<file path="src/rtl/i2c_accel_target.sv">
// i2c_accel_target
// I2C target that responds at DEV_ADDR (default 7'h68) like the accelerometer
// the Accel master controller expects. It keeps a register pointer and
// auto-increments it on burst reads and writes. SCL/SDA are oversampled on
// clk_in. The block only ever drives SDA (open-drain) and never drives SCL.
//
// Ports:
//   clk_in        system clock, at least 8x the SCL rate
//   reset         synchronous, active-high
//   scl_in/sda_in asynchronous bus inputs
//   sda_out       open-drain control: 0 pulls SDA low, 1 releases it
//   sample_data   13 data bytes for registers 59..71 (byte 59 in [103:96])
//   sample_valid  loads sample_data into the live data bank
//   cfg_wr        one-cycle strobe per accepted register write
//   cfg_addr      register address of the last accepted write (held)
//   cfg_wdata     data of the last accepted write (held)
//   pwr_mgmt      PWR_MGMT_1 (register 107)
//   busy          high from START to STOP
//   dbg_state     current FSM state, for checkers
//
// Handshake: cfg_wr has no back-pressure. It is high for exactly one clk_in
// cycle per accepted write. cfg_addr and cfg_wdata are valid in that cycle and
// hold their values until the next accepted write.
//
// Optional build: define ACCEL_TGT_NACK_INJECT_EN to add the nack_inject input.
// While nack_inject is high, a matching address is NACKed and the target
// ignores the rest of that transfer.
module i2c_accel_target #(
  parameter logic [6:0] DEV_ADDR     = 7'h68,
  parameter logic [7:0] WHO_AM_I_VAL = 8'h68
) (
  input  logic         clk_in,
  input  logic         reset,
  input  logic         scl_in,
  input  logic         sda_in,
`ifdef ACCEL_TGT_NACK_INJECT_EN
  input  logic         nack_inject,
`endif
  output logic         sda_out,
  input  logic [103:0] sample_data,
  input  logic         sample_valid,
  output logic         cfg_wr,
  output logic [7:0]   cfg_addr,
  output logic [7:0]   cfg_wdata,
  output logic [7:0]   pwr_mgmt,
  output logic         busy,
  output logic [3:0]   dbg_state
);

  typedef enum logic [3:0] {
    IDLE, ADDR, ADDR_ACK, PTR, PTR_ACK, WDATA, WDATA_ACK, RDATA, RDATA_ACK, IGNORE
  } state_t;

  state_t       state;
  logic         scl_s1, scl_s2, scl_d, sda_s1, sda_s2, sda_d;
  logic [2:0]   bit_cnt;
  logic [7:0]   shift, tx, ptr;
  logic         ack_on;   // ACK states: first SCL fall already handled
  logic         rw, mack;
  logic [7:0]   smplrt_div, config_r, gyro_cfg, accel_cfg, int_en;
  logic [103:0] live, shadow;

  logic       scl_rise, scl_fall, start_det, stop_det, addr_ok;
  logic [7:0] rx_byte, rd_byte;

  assign dbg_state = state;
  assign scl_rise  = scl_s2 & ~scl_d;
  assign scl_fall  = ~scl_s2 & scl_d;
  assign start_det = scl_s2 & scl_d & sda_d & ~sda_s2;
  assign stop_det  = scl_s2 & scl_d & ~sda_d & sda_s2;
  // Byte as it will look once the current SCL-rise bit is shifted in.
  assign rx_byte   = {shift[6:0], sda_s2};

  always_comb begin
    addr_ok = (rx_byte[7:1] == DEV_ADDR);
`ifdef ACCEL_TGT_NACK_INJECT_EN
    if (nack_inject) addr_ok = 1'b0;
`endif
  end

  // Read mux. Data registers come from the shadow bank, so every byte of a
  // burst belongs to the same sample.
  always_comb begin
    rd_byte = 8'h00;
    case (ptr)
      8'd25:   rd_byte = smplrt_div;
      8'd26:   rd_byte = config_r;
      8'd27:   rd_byte = gyro_cfg;
      8'd28:   rd_byte = accel_cfg;
      8'd56:   rd_byte = int_en;
      8'd107:  rd_byte = pwr_mgmt;
      8'd117:  rd_byte = WHO_AM_I_VAL;
      default: begin
        for (int i = 0; i < 13; i++)
          if (ptr == 8'(59 + i)) rd_byte = shadow[(12 - i) * 8 +: 8];
      end
    endcase
  end

  always_ff @(posedge clk_in) begin
    if (reset) begin
      // Synchronizers reset to the idle bus level so that no edge is
      // falsely detected when reset is released.
      scl_s1 <= 1'b1; scl_s2 <= 1'b1; scl_d <= 1'b1;
      sda_s1 <= 1'b1; sda_s2 <= 1'b1; sda_d <= 1'b1;
      state <= IDLE; bit_cnt <= 3'd0; shift <= 8'h00; tx <= 8'h00;
      ptr <= 8'h00; ack_on <= 1'b0; rw <= 1'b0; mack <= 1'b0;
      sda_out <= 1'b1; busy <= 1'b0;
      cfg_wr <= 1'b0; cfg_addr <= 8'h00; cfg_wdata <= 8'h00;
      smplrt_div <= 8'h00; config_r <= 8'h00; gyro_cfg <= 8'h00;
      accel_cfg <= 8'h00; int_en <= 8'h00; pwr_mgmt <= 8'h40;
      live <= '0; shadow <= '0;
    end else begin
      scl_s1 <= scl_in; scl_s2 <= scl_s1; scl_d <= scl_s2;
      sda_s1 <= sda_in; sda_s2 <= sda_s1; sda_d <= sda_s2;
      cfg_wr <= 1'b0;
      if (sample_valid) live <= sample_data;

      if (stop_det) begin
        state <= IDLE; busy <= 1'b0; sda_out <= 1'b1; ack_on <= 1'b0;
      end else if (start_det) begin
        // Covers a repeated START too; the pointer is intentionally kept.
        state <= ADDR; busy <= 1'b1; sda_out <= 1'b1; ack_on <= 1'b0;
        bit_cnt <= 3'd0;
      end else begin
        if (scl_rise) begin
          shift   <= rx_byte;
          bit_cnt <= bit_cnt + 3'd1;
        end
        case (state)
          ADDR: if (scl_rise && bit_cnt == 3'd7) begin
            if (addr_ok) begin
              state <= ADDR_ACK; ack_on <= 1'b0; rw <= rx_byte[0];
              if (rx_byte[0]) shadow <= live;
            end else begin
              state <= IGNORE;
            end
          end
          ADDR_ACK: if (scl_fall) begin
            if (!ack_on) begin
              sda_out <= 1'b0; ack_on <= 1'b1;
            end else begin
              ack_on <= 1'b0; bit_cnt <= 3'd0;
              if (rw) begin
                state <= RDATA; sda_out <= rd_byte[7]; tx <= {rd_byte[6:0], 1'b0};
              end else begin
                state <= PTR; sda_out <= 1'b1;
              end
            end
          end
          PTR: if (scl_rise && bit_cnt == 3'd7) begin
            ptr <= rx_byte; state <= PTR_ACK; ack_on <= 1'b0;
          end
          PTR_ACK, WDATA_ACK: if (scl_fall) begin
            if (!ack_on) begin
              sda_out <= 1'b0; ack_on <= 1'b1;
            end else begin
              sda_out <= 1'b1; ack_on <= 1'b0; bit_cnt <= 3'd0; state <= WDATA;
              if (state == WDATA_ACK) ptr <= ptr + 8'd1;
            end
          end
          WDATA: if (scl_rise && bit_cnt == 3'd7) begin
            state <= WDATA_ACK; ack_on <= 1'b0;
            case (ptr)
              8'd25, 8'd26, 8'd27, 8'd28, 8'd56, 8'd104, 8'd107: begin
                cfg_wr <= 1'b1; cfg_addr <= ptr; cfg_wdata <= rx_byte;
              end
              default: ;
            endcase
            case (ptr)
              8'd25: smplrt_div <= rx_byte;
              8'd26: config_r   <= rx_byte;
              8'd27: gyro_cfg   <= rx_byte;
              8'd28: accel_cfg  <= rx_byte;
              8'd56: int_en     <= rx_byte;
              8'd107: begin
                if (rx_byte[7]) begin
                  // Device reset bit: all RW registers back to defaults.
                  smplrt_div <= 8'h00; config_r <= 8'h00; gyro_cfg <= 8'h00;
                  accel_cfg <= 8'h00; int_en <= 8'h00; pwr_mgmt <= 8'h40;
                end else begin
                  pwr_mgmt <= rx_byte;
                end
              end
              default: ;  // 104 self-clears; unmapped writes are dropped
            endcase
          end
          RDATA: begin
            if (scl_fall) begin
              sda_out <= tx[7]; tx <= {tx[6:0], 1'b0};
            end
            if (scl_rise && bit_cnt == 3'd7) begin
              state <= RDATA_ACK; ack_on <= 1'b0;
            end
          end
          RDATA_ACK: begin
            if (scl_rise) begin
              mack <= ~sda_s2; ack_on <= 1'b1;
              if (!sda_s2) ptr <= ptr + 8'd1;
            end
            if (scl_fall) begin
              if (!ack_on) begin
                sda_out <= 1'b1;  // release so the master can drive ACK/NACK
              end else if (mack) begin
                state <= RDATA; ack_on <= 1'b0; bit_cnt <= 3'd0;
                sda_out <= rd_byte[7]; tx <= {rd_byte[6:0], 1'b0};
              end else begin
                state <= IGNORE; ack_on <= 1'b0; sda_out <= 1'b1;
              end
            end
          end
          default: ;  // IDLE and IGNORE wait for START/STOP
        endcase
      end
    end
  end

endmodule

</file>
<file path="config.mk">
export PLATFORM = asap7
export DESIGN_NAME = i2c_accel_target
export DESIGN_NICKNAME = d
export VERILOG_FILES = /design/src/rtl/i2c_accel_target.sv
export SDC_FILE = /design/constraint.sdc
export NUM_CORES = 1
export LEC_CHECK = 0
export BUFFER_PORTS_ARGS = -buffer_cell BUFx2_ASAP7_75t_R
export CORE_ASPECT_RATIO = 0.75
export CORE_UTILIZATION = 40
export CORNER = BC
export CTS_CLUSTER_DIAMETER = 50
export DETAILED_ROUTE_END_ITERATION = 16
export PLACE_DENSITY = 0.63
export RECOVER_POWER = 25
export SLEW_MARGIN = 15
export SYNTH_ARGS = -nofsm -noshare
export SYNTH_HDL_FRONTEND = slang
export SYNTH_SLANG_ARGS = --single-unit
</file>
<file path="constraint.sdc">
# times in ps, capacitances in fF
create_clock -name clk_in -period 270 [get_ports clk_in]
set_input_delay 13.5 -clock clk_in [delete_from_list [all_inputs] [get_ports clk_in]]
set_output_delay 13.5 -clock clk_in [all_outputs]
set_load 1 [all_outputs]
</file>
==> impl_results.md, run 1 <==
* Post-route ant nets at 0
* Nature of the critical path endpoint: flop
* Most used cell, CP: OR4x1
* NumNets Final at 2,254
* Pin count of the biggest net entering global routing at 73
* Setup tns final at 0 ps
* Avg Cell Area, Syn at 0.1299 sq um
* Max Buffers Root-to-Sink at 3
* Layout Utilization at 50.23%
* Worst Path Required at 327 ps
* Gr usage total at 9.799%
* Register Area at 90.98 sq um
* Final Max Slew Viols at 0
* Clock root buffer: BUFx8
* Vias in the first global route at 15,419
* Clock sinks at 312
* Die H at 21.88 microns
* Place WS at 9.315 ps
* Slew HR at 33.75%
* Worst reg2reg setup slack at 5 ps
* Clock Skews at 7.584 ps
* Critical path class: flop to flop
* Mapped Area at 210.8 sq um
* Final Hold Vio Count at 0
* Worst path max stage delay at 40 ps
* Routed WL per cell at 2.251 microns
* Area growth, synth to finish at 24.28%
* Max cap viols at 0
* Routed via count at 16,935
* Worst Hold Class: input port to flop
* Top cell type's share of synthesized area at 43.16%
* Leak pwr at 178.3 nW
* Core region area at 521.5 sq um
* Skew-Pair Late Insertion Delay at 70 ps
* Gpl congestion at 0.5923
* # H-tree levels at 1
* Warnings, synthesis at 1
* Final Cycle Share at 98.00%
* Synth Register Bits at 312
* Initial core utilization at 40.42%
* Clock transition at path regs at 14 ps
* Post-CTS setup buffers at 0
* Status: completed
* Finished Layout Cells at 2,339
* Cell variety after synth at 37
* Mapped Cells at 1,623
* Die area at 623.7 sq um
* RSZ-0062 raised after global routing: no
* Routed wire length at 5266 microns
* Std-Cell Rows at 73
* Ports at 140
* Critical path arrival at 322 ps
* Placed Instances at 1,899
* Slowest cell on the critical path: DFFHQNx1
* Syn Nets at 1,732
* Layout cell share with drive strength beyond 1 at 50.32%
* # DRC at 0
* Vias per cell at 7.240
* CTS tree: done
* Max FO, Critical Path at 20
* Ys flop type: DFFHQNx1
* Power Density at 13,910 nW/um^2
* Die W at 28.51 microns
* # fillers at 2,629
* Crit path time final at 264.6 ps
* Share of the yosys chip area belonging to registers at 43.16%
* Dpl hpwl at 3586 microns
* Critical path startpoint category: flop
* Port Buf Inserts at 138
* Num CTS Buffers at 17
* Largest area contributor in the netlist: DFFHQNx1
* Pin slew with the least headroom to its limit at 212.0 ps
* Overflow after GRT at 0
* DR pass1 iterations at 4
* Ant diodes at 0
* Final setup vio count at 0
* Ys async rst share at 0%
* Setup ws final at 5.408 ps
* Worst IR Drop VDD at 0.006859 V
* First-pass GRT wire length at 8045 microns
* Crit path cell chain: INVx1 -> OR4x1 -> OR4x1 -> OR5x1 -> OR2x4 -> BUFx3 -> NAND2x1 -> OA211x2
* Area of the multi-input gates at 99.77 sq um
* Max frequency at 3779 MHz
* Detailed Route Iter0 Violations at 542
* Synth area leaders: DFFHQNx1, OA211x2, NAND2x1
[routing by layer]
layer	vias up	GRT usage, %	part of all wire [%]	wire length, microns
M1	6642	-	-	-
M2	9245	25.64	43	2273
M3	932	18.45	46	2397
M4	116	2.367	9.2	484
M5	0	1.316	2.1	111
M6	0	0	0	0
M7	-	0	0	0
[worst paths after layout]
| check | depth (start not counted) | end | from |
|---|---|---|---|
| max reg2reg | 8 | shadow[49] | shift[4] |
| max | 8 | shadow[49] | shift[4] |
| min reg2reg | 1 | sda_s2 | sda_s1 |
| min | 5 | live[10] | sample_data[10] |
[layout make-up]
type,count,share of cell area [%]
Clock buffer,27,2.967
Clock inverter,3,0.1113
Inverter,206,3.484
Multi-Input combinational cell,976,38.09
Sequential cell,312,34.73
Tap cell,183,2.037
Tie cell,1,0.01670
Timing Repair Buffer,631,18.57
[worst max-delay path: cells and delay by family (launching register included)]
family,cells,cell delay [ps]
simple gates,5,140
buf+inv,2,44
flops,1,40
compound gates,1,21
[cells in the final DEF (no fill, tap or decap), drive strengths merged, types with 11 or more instances in the layout]
master	count
AND4	15
AND2	26
OR2	36
OR3	68
BUF	658
NAND2	303
DFFHQN	312
AOI21	11
AO21	47
NOR2	20
OR4	19
OAI21	13
INV	209
OA211	294
OR5	11
AND3	16
OA21	34
[report_power, final]
group	internal, mW	total [mW]	switching (mW)
logic	0.216	0.360	0.145
registers	1.78	1.82	0.0337
clock network	0.826	1.47	0.639
[cell usage after synthesis, types with 5 or more instances]
master    instances
AND2x2           26
AND3x1           16
AND4x1           15
AND5x1            5
AO21x1           47
AO221x1           9
AO22x1            6
AO32x1            8
AOI21x1          11
BUFx12f           5
BUFx2            91
BUFx3            29
DFFHQNx1        312
INVx1           202
NAND2x1         302
NOR2x1           20
OA211x2         294
OA21x2           34
OA222x2           7
OA22x2            9
OA33x2            9
OAI21x1          13
OR2x2            36
OR3x1            67
OR4x1            19
OR5x1            11
[registers in the layout (all words and copies together), names as in the netlist, 3 cells and up]
| register | flops |
|---|---|
| accel_cfg | 8 |
| bit_cnt | 3 |
| cfg_addr | 8 |
| cfg_wdata | 8 |
| config_r | 8 |
| dbg_state | 4 |
| gyro_cfg | 8 |
| int_en | 8 |
| live | 104 |
| ptr | 8 |
| pwr_mgmt | 7 |
| shadow | 104 |
| shift | 7 |
| smplrt_div | 8 |
| tx | 7 |
[cells by family (layout without fill, tap and decap cells)]
kind of cell    after synthesis  after routing  synth area share [%]
other cells                   1              1               0.02075
simple gates                521            521                 22.18
flops                       312            312                 43.16
buf+inv                     334            867                 9.497
compound gates              455            455                 25.14
[stage by stage]
stage / total power [mW] / instance area, sq um / hold WS, ps
4_1_cts: 3.644 / 260.5 / -1.254
3_5_place_dp: 2.095 / 224.2 / 29.94
2_1_floorplan: 2.034 / 210.8 / 18.05
3_3_place_gp: 2.093 / 224.2 / 29.89
6_report: 3.643 / 262.0 / 1.723
5_1_grt: 3.719 / 262.0 / -0.06824
[timing repair]
| item | 4_1_cts | 5_1_grt |
|---|---|---|
| endpoints found under the hold margin | 117 | 23 |
| resized for setup | 0 | 0 |
| hold buffers | 387 | 23 |
| endpoints found under the setup margin | 0 | 0 |
No activity file was read; power rests on OpenSTA's default activity.
==> inputs of run 2 (changes only) <==
CORE_UTILIZATION = 54   (was 40)
PLACE_DENSITY = 0.8   (was 0.63)
==> impl_results.md, run 2 (synthesis results as in run 1) <==
* Worst Hold Class: input port to flop
* Overflow after GRT at 0
* Pin slew with the least headroom to its limit at 263.1 ps
* Final Max Slew Viols at 0
* Worst setup path end: shadow[103]
* Die W at 24.81 microns
* Critical path arrival at 325 ps
* Critical path startpoint category: flop
* Crit path time final at 270.3 ps
* Biggest registers after layout: live: 104 flops, shadow: 104 flops
* CTS tree: done
* Clock root buffer: BUFx8
* Area growth, synth to finish at 20.85%
* Gr usage total at 12.83%
* Detailed Route Iter0 Violations at 714
* Ant diodes at 0
* RSZ-0062 raised after global routing: no
* Worst Setup SP: shift[4]
* Pwr Total at 3.438 mW
* Final setup vio count at 1
* Die area at 474.2 sq um
* Final Hold Vio Count at 0
* Worst R2R Start: shift[4]
* Clock sinks at 312
* Power Density at 13,500 nW/um^2
* Std-Cell Rows at 63
* Vias per cell at 7.651
* Worst hold slack at 1.270 ps
* Port Buf Inserts at 138
* Routed via count at 17,062
* Num CTS Buffers at 16
* Initial core utilization at 54.51%
* Clock transition at path regs at 17 ps
* Gpl congestion at 0.6180
* Clock Skews at 7.401 ps
* Skew-Pair Late Insertion Delay at 68 ps
* Reg2reg path depth at 8
* Max FO, Critical Path at 31
* Leak pwr at 173.8 nW
* Dpl hpwl at 3338 microns
* Status: finished with violations
* Post-route ant nets at 0
* Setup tns final at -0.3491 ps
* DR pass1 iterations at 4
* Most frequent cells in the layout: BUFx2, DFFHQNx1, NAND2x1, OA211x2, INVx1
* Worst reg2reg setup slack at -0.3 ps
* Post-CTS setup buffers at 0
* Most common cell after layout, fill and taps aside: BUFx2
* Vias in the first global route at 15,559
* Max frequency at 3699 MHz
* # fillers at 1,820
* # DRC at 0
* Die H at 19.11 microns
* Routed wire length at 5126 microns
* Critical path class: flop to flop
* Final Cycle Share at 100.1%
* Pin count of the biggest net entering global routing at 95
* Max cap viols at 0
* Max Buffers Root-to-Sink at 3
* First-pass GRT wire length at 7958 microns
* Ports at 140
* Failing checks: setup timing
* NumNets Final at 2,204
* Layout cell share with drive strength beyond 1 at 49.10%
* Slew HR at 17.77%
* Worst IR Drop VDD at 0.006780 V
* Routed WL per cell at 2.299 microns
* Worst Path Required at 325 ps
* R2R Path End: shadow[103]
* Nature of the critical path endpoint: flop
* Core region area at 386.7 sq um
* # H-tree levels at 1
* Setup ws final at -0.3491 ps
run 2: changes by cell type in the layout (fill, tap and decap cells not counted), sizes merged:
cell / previous run / this run
BUF: 658 / 604
INV: 209 / 211
run 2: how the worst min path moves through the flow:
| stage | from | endpoint | slack, ps | cells after the start |
|---|---|---|---|---|
| after floorplan | scl_in | scl_s1 | 18 | 1 |
| after global placement | scl_in | scl_s1 | 30 | 2 |
| after detailed placement | scl_in | scl_s1 | 30 | 2 |
| after CTS | sample_data[10] | live[10] | 0.06 | 5 |
| after global routing | sample_data[16] | live[16] | 0.003 | 5 |
| final | sample_data[75] | live[75] | 1 | 5 |
run 2: cell type report:
cell class              instances  area [sq um]  area share [%]
clock buffers                  22         6.240           2.450
inverters                     206         9.127           3.583
flip-flops and latches        312         90.98           35.72
well taps                     126         3.674           1.442
tie cells                       1       0.04374         0.01717
repair buffers                582         44.47           17.46
clock inverters                 5        0.4228          0.1660
multi-input cells             976         99.77           39.17
run 2: stage by stage:
| stage | std cells | utilization [%] | instance area [sq um] | setup slack, ps |
|---|---|---|---|---|
| after floorplan | 1623 | - | 210.8 | 4.828 |
| after global placement | 1843 | 57.50 | 222.4 | 12.39 |
| after detailed placement | 1843 | 57.50 | 222.4 | 9.153 |
| after CTS | 2222 | 65.86 | 254.7 | 10.49 |
| after global routing | 2230 | 65.87 | 254.7 | 0.2797 |
| final | 2230 | 65.87 | 254.7 | -0.3491 |
run 2: critical path: stages, from the launching register on:
cell and delay, ps:
DFFHQNx1 40, INVx1 10, OR4x1 27, OR4x1 31, OR5x1 36, OR2x4 34, BUFx6f 28, NAND2x1 15
OA211x2 21
run 2: what timing repair did:
action	in CTS	in global routing
gates resized for setup	0	1
endpoints found under the hold margin	121	8
endpoints found under the setup margin	0	2
hold buffers	352	8
run 2: routing by layer:
metal  track usage (%)  routed length, microns
M7                   0                       0
M6                   0                       1
M5               1.885                     120
M4               3.277                     655
M3               26.00                    2480
M2               31.19                    1869
run 2: report_power, final:
group / switching (mW) / internal [mW]
Sequential: 0.0350 / 1.78
Combinational: 0.144 / 0.201
Clock: 0.615 / 0.661
Total: 0.794 / 2.64
==> inputs of run 3 (changes only) <==
GPL_TIMING_DRIVEN = 0   (was not set)
==> impl_results.md, run 3 (synthesis results as in run 1) <==
* Routed via count at 17,821
* Clock transition at path regs at 23 ps
* # DRC at 0
* Skew-Pair Late Insertion Delay at 70 ps
* Crit path time final at 273.7 ps
* Design area at 260.0 sq um
* Layout cell share with drive strength beyond 1 at 50.92%
* Max Buffers Root-to-Sink at 3
* Dpl hpwl at 3779 microns
* Routed wire length at 5549 microns
* Vias in the first global route at 16,057
* Pin count of the biggest net entering global routing at 30
* M3 WL at 2578 microns
* CTS tree: done
* Routed WL per cell at 2.423 microns
* Gpl congestion at 0.6315
* # H-tree levels at 1
* Die W at 24.81 microns
* Worst hold slack at -1.728 ps
* Initial core utilization at 54.51%
* Power Density at 13,540 nW/um^2
* Nature of the critical path endpoint: flop
* Sw Pwr at 0.8133 mW
* Final setup vio count at 14
* Worst Hold Class: input port to flop
* Core region area at 386.7 sq um
* WL M2 at 2033 microns
* Final Hold Vio Count at 5
* NumNets Final at 2,263
* DR pass1 iterations at 5
* Slew HR at 77.37%
* Die H at 19.11 microns
* Biggest registers after layout: live: 104 flops, shadow: 104 flops
* Clock root buffer: BUFx8
* Critical path startpoint category: flop
* Final Max Slew Viols at 0
* Clock sinks at 312
* Worst Path Required at 326 ps
* Area growth, synth to finish at 23.35%
* Critical path arrival at 329 ps
* M4 wire length at 795 microns
* Placed Instances at 1,887
* Failing checks: hold timing, setup timing
* Detailed Route Iter0 Violations at 607
* Critical path class: flop to flop
* Logic pwr share at 10.1%
* P_int at 2.707 mW
* Max frequency at 3654 MHz
* Placed Area at 224.5 sq um
* Std-Cell Rows at 63
* Max FO, Critical Path at 10
* Post-route ant nets at 0
* Setup ws final at -3.672 ps
* Die area at 474.2 sq um
* RSZ-0062 raised after global routing: yes
* Clock power frac at 38.3%
* Num CTS Buffers at 16
* Max cap viols at 0
* Clock Skews at 8.639 ps
* Final Cycle Share at 101.4%
* Port Buf Inserts at 138
* Ports at 140
* First-pass GRT wire length at 8380 microns
* Sequential Power Share at 51.6%
* Pin slew with the least headroom to its limit at 72.41 ps
* Finished Layout Cells at 2,290
* Switching share of power at 23.10%
* Worst IR Drop VDD at 0.006481 V
* Status: finished with violations
* Pwr Total at 3.521 mW
* Most frequent cells in the layout: BUFx2, DFFHQNx1, NAND2x1, OA211x2, INVx1
* Ant diodes at 0
* Overflow after GRT at 0
* Leak pwr at 179.2 nW
* Most common cell after layout, fill and taps aside: BUFx2
* Setup tns final at -22.41 ps
* Vias per cell at 7.782
* Gr usage total at 13.74%
-- run 3: critical path, stage by stage, from the launching register on --
cell	delay, ps
DFFHQNx1	46
INVx2	13
OR4x1	26
OR4x1	28
OR5x1	38
OR2x2	20
BUFx6f	15
BUFx12f	18
BUFx12f	18
NAND2x1	8
OA211x2	20
-- run 3: metrics by stage --
step	setup WS [ps]	utilization [%]	hold slack [ps]
floorplan	4.828	-	18.05
global placement	-32.62	58.06	29.71
detailed placement	-31.43	58.06	29.75
CTS	0.3804	66.50	0.09833
global route	-5.887	67.23	0.1837
finish	-3.672	67.23	-1.728
-- run 3: repair_timing --
action                                 CTS  global route
setup endpoints to repair              132           115
pin swaps                                1             3
hold buffers                           336            14
endpoints found under the hold margin  110            14
setup buffers                            6            20
resized for setup                       12             8
-- run 3: area by class of cell --
type                       count  area, sq um
buffer                       127        10.99
inverter                     206        9.185
timing repair buffer         514        37.85
clock inverter                 5       0.6415
multi-input combinational    976        99.83
clock buffer                  23        6.751
sequential                   312        91.02
fill                        1860        126.7
tie                            1      0.04374
tap                          126        3.674
-- run 3: final timing paths --
check	endpoint	startpoint	slack (ps)	depth (start not counted)
hold reg to reg	scl_s2	scl_s1	31	1
setup reg to reg	shadow[58]	shift[2]	-4	10
hold / removal	live[93]	sample_data[93]	-2	5
setup / recovery	shadow[58]	shift[2]	-4	10
-- run 3: per-layer routing --
metal | part of all wire, % | vias up | GRT usage (%)
M7 | 0 | - | 0
M6 | 0.11 | 0 | 0
M5 | 2.4 | 7 | 2.135
M4 | 14 | 160 | 3.980
M3 | 46 | 1527 | 26.67
M2 | 37 | 9468 | 34.27
M1 | - | 6659 | -
-- run 3: power groups by stage --
stage / registers (mW) / clock network [mW] / logic (mW)
2_1_floorplan: 1.87 / 0 / 0.162
3_5_place_dp: 1.88 / 0 / 0.224
3_3_place_gp: 1.88 / 0 / 0.222
5_1_grt: 1.82 / 1.39 / 0.369
4_1_cts: 1.82 / 1.35 / 0.340
6_report: 1.82 / 1.35 / 0.355
